**config.mk**
```make
export PLATFORM = asap7
export DESIGN_NAME = spi_line_receiver
export DESIGN_NICKNAME = d
export VERILOG_FILES = /design/src/rtl/spi_line_receiver.sv
export SDC_FILE = /design/constraint.sdc
export NUM_CORES = 1
export LEC_CHECK = 0
export BUFFER_PORTS_ARGS = -buffer_cell BUFx4_ASAP7_75t_R
export CAP_MARGIN = 0
export CORE_UTILIZATION = 41
export CORNER = TC
export DETAILED_ROUTE_END_ITERATION = 7
export GPL_ROUTABILITY_DRIVEN = 0
export HOLD_SLACK_MARGIN = 3.0
export PLACE_DENSITY = 0.65
export SETUP_SLACK_MARGIN = 20.0
export SLEW_MARGIN = 20
export SYNTH_ARGS = -nofsm -noshare
export SYNTH_HDL_FRONTEND = slang
export SYNTH_SLANG_ARGS = --single-unit
```
**constraint.sdc**
```tcl
# times in ps, capacitances in fF
create_clock -name clock -period 274 [get_ports clock]
set_input_delay 0 -clock clock [delete_from_list [all_inputs] [get_ports clock]]
set_output_delay 0 -clock clock [all_outputs]
set_load 10 [all_outputs]
```
**src/rtl/spi_line_receiver.sv**
```systemverilog
// SPI slave line receiver: oversamples a mode-0 SPI link in the system clock domain, decodes
// one command byte per CS-framed transfer followed by one line of pixel bytes, and pushes
// accepted pixels into the downstream line FIFO.
module spi_line_receiver #(
  parameter int unsigned LINE_BYTES = 480,
  parameter logic [7:0]  CMD_FRAME  = 8'h3F,
  parameter logic [7:0]  CMD_LINE   = 8'h6B
) (
  input  logic       clock,
  input  logic       reset,
  input  logic       spi_clock,
  input  logic       spi_cs,
  input  logic       spi_data,
  input  logic       fifo_full,
  output logic [7:0] fifo_data,
  output logic       fifo_write,
  output logic       frame_start,
  output logic       line_start,
  output logic       line_done,
  output logic       line_error,
  output logic [1:0] error_code,
  output logic [7:0] line_index,
  output logic       overrun
);

  localparam logic [9:0] LineBytesW = 10'(LINE_BYTES);

  typedef enum logic [2:0] {StWaitIdle, StIdle, StCmd, StData, StDiscard} state_t;

  // Synchroniser and edge-detect stages
  logic [2:0] r_sck_sync;
  logic [2:0] r_cs_sync;
  logic [1:0] r_mosi_sync;
  logic       r_sck_rise;
  logic       r_cs_rise;
  logic       r_cs_fall;
  logic       r_mosi_bit;

  // Decoder state
  state_t     r_state,      w_state_next;
  logic [2:0] r_bit_cnt,    w_bit_cnt_next;
  logic [9:0] r_byte_cnt,   w_byte_cnt_next;
  logic [6:0] r_shift,      w_shift_next;
  logic [7:0] r_fifo_data,  w_fifo_data_next;
  logic       r_fifo_write, w_fifo_write_next;
  logic       r_frame_start, w_frame_start_next;
  logic       r_line_start, w_line_start_next;
  logic       r_line_done,  w_line_done_next;
  logic       r_line_error, w_line_error_next;
  logic [1:0] r_error_code, w_error_code_next;
  logic [7:0] r_line_index, w_line_index_next;
  logic       r_overrun,    w_overrun_next;
  logic [7:0] w_byte;

  // Two-flop synchronisers; the third SCK/CS flop and the registered edges form the detect stage
  always_ff @(posedge clock) begin
    if (reset) begin
      r_sck_sync  <= '0;
      r_cs_sync   <= '0;
      r_mosi_sync <= '0;
      r_sck_rise  <= 1'b0;
      r_cs_rise   <= 1'b0;
      r_cs_fall   <= 1'b0;
      r_mosi_bit  <= 1'b0;
    end else begin
      r_sck_sync  <= {r_sck_sync[1:0], spi_clock};
      r_cs_sync   <= {r_cs_sync[1:0], spi_cs};
      r_mosi_sync <= {r_mosi_sync[0], spi_data};
      r_sck_rise  <= r_sck_sync[1] & ~r_sck_sync[2];
      r_cs_rise   <= r_cs_sync[1] & ~r_cs_sync[2];
      r_cs_fall   <= ~r_cs_sync[1] & r_cs_sync[2];
      // Data taken from the stage aligned with the SCK sample used for the edge
      r_mosi_bit  <= r_mosi_sync[1];
    end
  end

  assign w_byte = {r_shift, r_mosi_bit};

  // Next-state, counters and registered-output values
  always_comb begin
    w_state_next       = r_state;
    w_bit_cnt_next     = r_bit_cnt;
    w_byte_cnt_next    = r_byte_cnt;
    w_shift_next       = r_shift;
    w_fifo_data_next   = r_fifo_data;
    w_fifo_write_next  = 1'b0;
    w_frame_start_next = 1'b0;
    w_line_start_next  = 1'b0;
    w_line_done_next   = 1'b0;
    w_line_error_next  = 1'b0;
    w_error_code_next  = r_error_code;
    w_line_index_next  = r_line_index;
    w_overrun_next     = r_overrun;
    case (r_state)
      StWaitIdle: begin
        // A transfer already in flight when reset released is skipped entirely
        if (r_cs_sync[1]) w_state_next = StIdle;
      end
      StIdle: begin
        if (r_cs_fall) begin
          w_state_next    = StCmd;
          w_bit_cnt_next  = '0;
          w_byte_cnt_next = '0;
        end
      end
      StCmd, StData, StDiscard: begin
        if (r_cs_rise) begin
          // CS release wins over a coincident SCK edge
          w_state_next = StIdle;
          if (r_bit_cnt != 3'd0 || r_state == StCmd) begin
            w_line_error_next = 1'b1;
            w_error_code_next = 2'd3;
          end else if (r_state == StDiscard) begin
            w_line_error_next = 1'b1;
            w_error_code_next = 2'd2;
          end else if (r_byte_cnt < LineBytesW) begin
            w_line_error_next = 1'b1;
            w_error_code_next = 2'd0;
          end else if (r_byte_cnt > LineBytesW) begin
            w_line_error_next = 1'b1;
            w_error_code_next = 2'd1;
          end else begin
            w_line_done_next = 1'b1;
            if (r_line_index != 8'hFF) w_line_index_next = r_line_index + 8'd1;
          end
        end else if (r_sck_rise && r_state != StDiscard) begin
          w_shift_next   = w_byte[6:0];
          w_bit_cnt_next = r_bit_cnt + 3'd1;
          if (r_bit_cnt == 3'd7) begin
            if (r_state == StCmd) begin
              if (w_byte == CMD_FRAME) begin
                w_frame_start_next = 1'b1;
                w_line_start_next  = 1'b1;
                w_line_index_next  = '0;
                w_overrun_next     = 1'b0;
                w_state_next       = StData;
              end else if (w_byte == CMD_LINE) begin
                w_line_start_next = 1'b1;
                w_state_next      = StData;
              end else begin
                w_state_next = StDiscard;
              end
            end else begin
              // Saturate so a very long transfer can never wrap back to a legal count
              if (r_byte_cnt != 10'h3FF) w_byte_cnt_next = r_byte_cnt + 10'd1;
              if (r_byte_cnt < LineBytesW) begin
                if (!fifo_full) begin
                  w_fifo_write_next = 1'b1;
                  w_fifo_data_next  = w_byte;
                end else begin
                  w_overrun_next = 1'b1;
                end
              end
            end
          end
        end
      end
      default: w_state_next = StWaitIdle;
    endcase
  end

  // State and output registers
  always_ff @(posedge clock) begin
    if (reset) begin
      r_state       <= StWaitIdle;
      r_bit_cnt     <= '0;
      r_byte_cnt    <= '0;
      r_shift       <= '0;
      r_fifo_data   <= '0;
      r_fifo_write  <= 1'b0;
      r_frame_start <= 1'b0;
      r_line_start  <= 1'b0;
      r_line_done   <= 1'b0;
      r_line_error  <= 1'b0;
      r_error_code  <= '0;
      r_line_index  <= '0;
      r_overrun     <= 1'b0;
    end else begin
      r_state       <= w_state_next;
      r_bit_cnt     <= w_bit_cnt_next;
      r_byte_cnt    <= w_byte_cnt_next;
      r_shift       <= w_shift_next;
      r_fifo_data   <= w_fifo_data_next;
      r_fifo_write  <= w_fifo_write_next;
      r_frame_start <= w_frame_start_next;
      r_line_start  <= w_line_start_next;
      r_line_done   <= w_line_done_next;
      r_line_error  <= w_line_error_next;
      r_error_code  <= w_error_code_next;
      r_line_index  <= w_line_index_next;
      r_overrun     <= w_overrun_next;
    end
  end

  assign fifo_data   = r_fifo_data;
  assign fifo_write  = r_fifo_write;
  assign frame_start = r_frame_start;
  assign line_start  = r_line_start;
  assign line_done   = r_line_done;
  assign line_error  = r_line_error;
  assign error_code  = r_error_code;
  assign line_index  = r_line_index;
  assign overrun     = r_overrun;

endmodule

```
== After elaboration in Yosys (flattened, before gate mapping) ==
Cells that the tools add are included.

* Register bits after elaboration: 59
* Bits of input ports: 6
* Output and inout port bits: 24
* Logic and storage cells: 136

* Add/sub/neg operators: 3
* Order comparisons: 2
* Equal/unequal tests: 26
* Multiplexer cells: 47
* Bitwise logic cells: 13
* Reduce and logical (&&, ||, !) cells: 25

{| class="wikitable"
|+ Operators with widths
! kind !! count
|-
| 8-bit two-way mux || 10
|-
| 10-bit two-way mux || 6
|-
| 3-bit two-way mux || 11
|-
| 2-bit inequality test, second input constant || 11
|-
| 7-bit AND reduction || 3
|-
| 10-bit one-hot mux with 2 select lines || 1
|-
| 2-bit nonzero test || 7
|-
| 1-bit two-way mux || 13
|-
| 3-bit inequality test, second input constant || 4
|-
| 6-bit OR reduction || 2
|-
| 10-bit by 1-bit adder with 10-bit output, second input constant || 1
|-
| 10-bit by 9-bit greater-than comparator with 1-bit output, second input constant || 1
|-
| 10-bit by 9-bit less-than comparator with 1-bit output, second input constant || 1
|-
| 10-bit inequality test, second input constant || 1
|-
| 1-bit NOT || 10
|-
| 10-bit AND reduction || 1
|-
| 3-bit one-hot mux with 3 select lines || 1
|-
| 8-bit by 1-bit adder with 8-bit output, second input constant || 1
|-
| 8-bit by 6-bit == test with 1-bit output, second input constant || 1
|-
| 8-bit by 7-bit == test with 1-bit output, second input constant || 1
|-
| 2-bit two-way mux || 4
|-
| 8-bit inequality test, second input constant || 1
|-
| 7-bit OR reduction || 1
|-
| 3-bit by 2-bit == test with 1-bit output, second input constant || 2
|-
| 15 further kinds || 21
|}

== Longest topological paths before layout ==
Gate-level depths: netlist (run 1).

* Depth after elaboration: 8
* Gate-level depth with buffers: 9
* Depth with buffers taken out: 6

== Worst setup path before layout (run 1) ==
OpenSTA, ideal clock, no wires.

* Path kind: reg-to-reg
* Start point: reg r_bit_cnt[0]
* End point: reg r_state[0]
* Setup time: 20.7 ps
* Arrival time: 282.5 ps
* Required time: 253.3 ps
* Setup slack: -29.2 ps
* Cell stages (with the launch flop): 7
* Clock period less this slack: 303.2 ps
* Path through: DFFHQNx1 > OR3x1 > OR5x1 > OA211x2 > OR3x1 > AO32x1 > NOR2x1

* Cells in the longest elaborated chain, start to end: 3

{| class="wikitable"
|+ RTL lines
! item !! RTL line !! RTL
|-
| start, declared || 41 || <nowiki>logic [2:0] r_bit_cnt, w_bit_cnt_next;</nowiki>
|-
| start signal, assigned || 180 || <nowiki>r_bit_cnt <= w_bit_cnt_next;</nowiki>
|-
| 3-bit == test || 129 || <nowiki>if (r_bit_cnt == 3'd7) begin</nowiki>
|-
| 3-bit inequality test (no source line) || -- ||
|-
| 5-bit AND reduction (no source line) || -- ||
|-
| end signal, assigned || 165 || <nowiki>r_state <= StWaitIdle;</nowiki>
|-
| end signal, assigned || 179 || <nowiki>r_state <= w_state_next;</nowiki>
|-
| end, declared || 40 || <nowiki>state_t r_state, w_state_next;</nowiki>
|}

No other way between the ends.
A chain may end at the register's enable or synchronous reset.

== Final worst setup path (run 1) ==
* Start point: reg r_bit_cnt[1]
* End point: reg r_state[0]

Same word-level chain as after synthesis.

==> results.py, run 1 <==
metrics = {
    "route": {
        "wl_per_cell_um": 1.537,
        "wl_m3_um": 366,
        "dr.pass1.iters": 4,
        "final_antenna_net_count": 0,
        "m4RoutedLength_um": 48,
        "vias_per_cell": 6.248,
        "drt_wl_total_um": 781,
        "drtIter0Drc": 47,
        "remaining_drc_errors": 0,
        "wl_m2_um": 338,
        "vias": 3174,
    },
    "cts": {
        "cts.clk_slew.worst_paths_ps": 29,
        "cts_tree": "built",
        "insertion_delay_ps": 61,
        "root_buffer": "BUFx2",
        "numCtsBuffers": 9,
        "htree_levels": 3,
        "clock_path_buffers": 2,
        "clock_sinks": 59,
    },
    "yosys": {
        "async_flop_share_pct": 0,
        "ys.flop_type": "DFFHQNx1",
        "syn_area_um2": 40.59,
        "ys_seq_area_share_pct": 42.39,
        "ys_types": 32,
        "yosysWarnings": 1,
        "ys_ff_latch": 59,
        "synthCells": 323,
        "synthesis.area_per_instance_um2": 0.1257,
        "syn_nets": 329,
    },
    "sta": {
        "clock_skew_ps": 5.786,
        "slew-limit-headroom_pct": 80.13,
        "period_minus_slack_ps": 284.5,
        "rsz0062_at_grt": "yes",
        "fin_ws_ps": -10.52,
        "finalHoldViolations": 0,
        "setup_viol": 3,
        "finalCritPeriodShare_pct": 103.8,
        "worst_pin_slew_ps": 63.60,
        "fmax_mhz": 3515,
        "maxSlewViolCount": 0,
    },
    "global_route": {
        "grtUsageTotal_pct": 6.917,
        "grt_pass1_vias": 2911,
        "overflow": 0,
        "grt_pass1_wl_mm": 1.269,
        "grt_max_degree": 28,
    },
    "power": {
        "p_per_area_nw_per_um2": 11450,
        "p_sw_share_pct": 28.05,
        "pwr-share-seq_pct": 43.3,
        "leakage_nw": 62.25,
        "pwr-share-clk_pct": 28.3,
        "switching_power_mw": 0.1751,
        "p_comb_share_pct": 28.4,
        "intPower_mw": 0.4491,
        "vdd_drop_max_mv": 3.383,
    },
    "layout": {
        "layout_commonest_cell": "BUFx3",
        "postLayoutCellArea_um2": 54.54,
        "regArea_um2": 17.20,
        "areaGrowthSynthToFinish_pct": 34.37,
        "n_antenna_cell": 0,
        "n_fill_cell": 489,
        "drive_gt1_share_pct": 47.02,
        "final_cell_mix": "BUFx3 (60), DFFHQNx1 (59), INVx1 (49)",
        "multi_input_area_um2": 20.62,
        "nNetsFinal": 437,
    },
    "setup_path": {
        "cp_data_required_time_ps": 321,
        "r2r_start": "r_bit_cnt[1]",
        "worst_ep_arrival_time_ps": 332,
        "setup.worst_path.end": "r_state[0]",
        "critPathLaunch": "r_bit_cnt[1]",
        "worstRegToRegCells": 6,
        "setup.worst_path.end_class": "flip-flop",
        "regToRegSetupSlack_ps": -11,
        "crit_type": "reg2reg",
        "crit_fanout": 3,
        "r2r_end": "r_state[0]",
        "start_kind": "flip-flop",
    },
    "run_status": {
        "status": "complete, but fails checks",
        "violations": "negative setup slack",
    },
    "placement": {
        "hpwl_um": 549.4,
        "dpl_worst_slack_ps": -19.43,
        "io_buffers": 29,
        "placed_area_um2": 48.87,
    },
    "min_path": {
        "hp-class": "in2reg",
    },
    "job": {
        "cap_viol_max_count": 0,
    },
    "floorplan": {
        "die-area_um2": 142.8,
        "fp.coreArea_um2": 96.05,
        "rows": 36,
        "dieHeight_um": 11.95,
        "top_level_ports": 30,
        "start_util_pct": 42.26,
        "chipWidth_um": 11.95,
    },
}
==> synth_stat cells, types with 6 or more instances <==
cell / n / area [µm²]
AND4x1: 6 / 0.6124
OA21x2: 12 / 1.225
AND2x2: 17 / 1.487
BUFx2: 9 / 0.6561
OR3x1: 14 / 1.225
NOR2x1: 17 / 1.487
DFFHQNx1: 59 / 17.20
OA211x2: 21 / 2.449
OR4x1: 10 / 1.021
AO21x1: 14 / 1.225
OR5x1: 9 / 1.050
NAND2x1: 27 / 2.362
INVx1: 53 / 2.318
OAI21x1: 11 / 1.283
AND3x1: 13 / 1.137
==> worst max-delay path, stage by stage (launching register included) <==
cell and delay (ps):
DFFHQNx1 62, OR3x1 37, OR5x1 45, OA211x2 44, OR3x1 37, AO32x1 35
NOR2x1 10
==> sequential cells by signal (all words and copies together) (netlist names), 2 cells and up <==
signal,flops
r_mosi_sync,2
fifo_data,8
r_byte_cnt,10
r_bit_cnt,3
r_cs_sync,3
r_sck_sync,3
line_index,8
error_code,2
r_shift,7
r_state,3
==> logic make-up after synthesis <==
| logic type | after synthesis | synth area share (%) |
|---|---|---|
| flip-flops | 59 | 42.39 |
| XOR/XNOR | 3 | 1.185 |
| AND/OR/NAND/NOR | 122 | 27.98 |
| buffers and inverters | 69 | 8.908 |
| AO/OA/AOI/OAI | 70 | 19.54 |
==> what timing repair did <==
action / in CTS / in global routing
hold buffers: 14 / 0
pin swaps: 26 / 21
setup buffers: 14 / 9
setup endpoints to repair: 33 / 41
hold endpoints to repair: 25 / 0
resized for setup: 12 / 10
==> how the worst min path moves through the flow <==
stage,slack [ps],endpoint,startpoint,cells past startpoint
after floorplan,6,r_cs_sync[0],spi_cs,1
after global placement,31,r_cs_sync[0],spi_cs,2
after detailed placement,31,r_cs_sync[0],spi_cs,2
after CTS,5,r_bit_cnt[2],reset,4
after global routing,4,r_bit_cnt[2],reset,4
final,7,r_bit_cnt[2],reset,4
==> cell type report <==
| class | instances | area share, % |
|---|---|---|
| Sequential cell | 59 | 31.54 |
| Clock buffer | 16 | 2.780 |
| Tap cell | 72 | 3.849 |
| Multi-Input combinational cell | 195 | 37.80 |
| Timing Repair Buffer | 112 | 19.54 |
| Inverter | 54 | 4.491 |
==> metrics by stage <==
stage | power (mW) | utilization [%] | setup TNS, ps | hold slack, ps | cells
after floorplan | 0.3866 | - | -233.4 | 6.046 | 323
after global placement | 0.4213 | 50.88 | -91.69 | 30.54 | 455
after detailed placement | 0.4216 | 50.88 | -133.4 | 30.79 | 455
after CTS | 0.6083 | 55.31 | -25.23 | 4.653 | 499
after global routing | 0.6404 | 56.79 | -96.42 | 4.101 | 508
final | 0.6243 | 56.79 | -23.56 | 7.456 | 508
==> power groups by stage <==
stage | Combinational [mW] | Sequential, mW | Clock (mW)
floorplan | 0.102 | 0.285 | 0
global placement | 0.139 | 0.282 | 0
detailed placement | 0.140 | 0.282 | 0
CTS | 0.160 | 0.270 | 0.178
global route | 0.182 | 0.271 | 0.187
finish | 0.177 | 0.270 | 0.177
==> routing by layer <==
metal	vias up	share of wire [%]	GRT usage, %
M4	33	6.1	2.013
M7	-	0	0
M2	1695	43	16.15
M1	1317	-	-
M6	0	0	0
M5	0	3.5	2.501
M3	129	47	13.25
No activity file was read; power rests on OpenSTA's default activity.
==> run 2, diff against run 1 <==
--- a/config.mk
+++ b/config.mk
@@ -9,6 +9,7 @@
 export CAP_MARGIN = 0
 export CORE_UTILIZATION = 41
 export CORNER = TC
+export CTS_BUF_LIST = BUFx16f_ASAP7_75t_R
 export DETAILED_ROUTE_END_ITERATION = 7
 export GPL_ROUTABILITY_DRIVEN = 0
 export HOLD_SLACK_MARGIN = 3.0
==> constraint.sdc (replaced) <==
# times in ps, capacitances in fF
create_clock -name clock -period 274 [get_ports clock]
set_input_delay 13.7 -clock clock [delete_from_list [all_inputs] [get_ports clock]]
set_output_delay 13.7 -clock clock [all_outputs]
set_load 10 [all_outputs]
==> results.py, run 2 (synthesis results as in run 1) <==
metrics = {
    "run_status": {
        "status": "complete, but fails checks",
        "violations": "negative setup slack",
    },
    "route": {
        "vias_per_cell": 6.241,
        "wl_per_cell_um": 1.610,
        "final_antenna_net_count": 0,
        "dr.pass1.iters": 3,
        "drt_wl_total_um": 810,
        "remaining_drc_errors": 0,
        "drtIter0Drc": 52,
        "m4RoutedLength_um": 49,
        "vias": 3139,
        "wl_m3_um": 394,
        "wl_m2_um": 335,
    },
    "power": {
        "p_per_area_nw_per_um2": 14280,
        "leakage_nw": 66.42,
        "vdd_drop_max_mv": 4.771,
    },
    "layout": {
        "top_register": "r_byte_cnt",
        "drive_gt1_share_pct": 47.10,
        "layout_commonest_cell": "BUFx3",
        "postLayoutCellArea_um2": 56.40,
        "regArea_um2": 17.22,
        "n_fill_cell": 483,
        "largest_reg_flops": 10,
        "multi_input_area_um2": 20.75,
        "areaGrowthSynthToFinish_pct": 38.94,
        "final_cell_mix": "BUFx3 (62), DFFHQNx1 (58), INVx1 (49)",
        "n_antenna_cell": 0,
        "nNetsFinal": 433,
    },
    "global_route": {
        "grtUsageTotal_pct": 7.084,
        "grt_max_degree": 27,
        "overflow": 0,
        "busiest_layer": "M2",
        "use_m2_pct": 16.08,
        "use_m3_pct": 13.78,
        "grt_pass1_vias": 2994,
        "grt_pass1_wl_mm": 1.295,
        "grt_util_m4_pct": 2.301,
    },
    "min_path": {
        "hp-class": "in2reg",
        "min_delay_path_depth": 3,
    },
    "floorplan": {
        "start_util_pct": 42.26,
        "dieHeight_um": 11.95,
        "rows": 36,
        "top_level_ports": 30,
        "chipWidth_um": 11.95,
        "fp.coreArea_um2": 96.05,
        "die-area_um2": 142.8,
    },
    "cts": {
        "clock_path_buffers": 2,
        "clock_sinks": 59,
        "cts_tree": "built",
        "numCtsBuffers": 9,
        "htree_levels": 3,
        "root_buffer": "BUFx16f",
        "cts.clk_slew.worst_paths_ps": 9,
        "insertion_delay_ps": 47,
    },
    "placement": {
        "placed_area_um2": 48.99,
        "dpl_worst_slack_ps": -17.97,
        "io_buffers": 29,
        "hpwl_um": 552.8,
    },
    "sta": {
        "setup_viol": 11,
        "fin_setup_tns_ps": -36.17,
        "period_minus_slack_ps": 279.8,
        "worst_pin_slew_ps": 78.99,
        "clock_skew_ps": 3.951,
        "fin_ws_ps": -5.836,
        "slew-limit-headroom_pct": 75.32,
        "finalHoldViolations": 0,
        "fmax_mhz": 3574,
        "rsz0062_at_grt": "yes",
        "maxSlewViolCount": 0,
        "finalCritPeriodShare_pct": 102.1,
    },
    "setup_path": {
        "worst_ep_arrival_time_ps": 311,
        "cp_data_required_time_ps": 305,
        "start_kind": "flip-flop",
        "crit_type": "reg2reg",
        "regToRegSetupSlack_ps": -6,
        "crit_fanout": 3,
        "setup.worst_path.end_class": "flip-flop",
        "worstRegToRegCells": 6,
    },
    "job": {
        "cap_viol_max_count": 0,
    },
}
[run 2: power breakdown]
part           leakage [nW]  switching, mW  internal (mW)  total (mW)
Clock                  4.91          0.116          0.229       0.346
Sequential             13.0        0.00748          0.271       0.279
Combinational          48.5         0.0802          0.100       0.181
[run 2: metrics by stage]
step | power (mW) | std cells | hold slack (ps) | utilization (%)
floorplan | 0.3866 | 323 | 19.75 | -
global placement | 0.4229 | 457 | 44.29 | 51.00
detailed placement | 0.4230 | 457 | 44.36 | 51.00
CTS | 0.7849 | 492 | 11.23 | 56.95
global route | 0.8227 | 503 | 10.23 | 58.71
finish | 0.8052 | 503 | 11.81 | 58.71
[run 2: worst max-delay path: stages, from the launching register on]
cell and delay (ps):
DFFHQNx1 56, OR3x1 35, OR5x1 45, OA211x2 44, OR3x1 38, AO32x1 35, NOR2x1 10
[run 2: path summary, 6_finish.rpt]
kind                  startpoint              to
hold / removal          spi_data  r_mosi_sync[0]
setup reg to reg    r_bit_cnt[0]      r_state[0]
hold reg to reg   r_mosi_sync[0]  r_mosi_sync[1]
setup / recovery    r_bit_cnt[0]      r_state[0]
[run 2: timing repair]
| action | in CTS | in global routing |
|---|---|---|
| setup buffers | 15 | 11 |
| gates resized for setup | 15 | 14 |
| endpoints found under the hold margin | 4 | 0 |
| hold buffers | 4 | 0 |
| cloned | 1 | 0 |
| endpoints found under the setup margin | 34 | 40 |
| pin swaps | 28 | 20 |
[run 2: layout make-up]
| type | count | area share (%) |
|---|---|---|
| multi-input cells | 195 | 36.79 |
| flip-flops and latches | 59 | 30.53 |
| repair buffers | 108 | 18.82 |
| clock buffers | 9 | 5.119 |
| inverters | 54 | 4.395 |
| well taps | 72 | 3.723 |
| clock inverters | 6 | 0.6205 |
[run 2: routing by layer]
layer	part of all wire, %	up-vias
M7	0	-
M6	0	0
M5	3.6	0
M4	6.0	32
M3	49	123
M2	41	1676
M1	-	1308
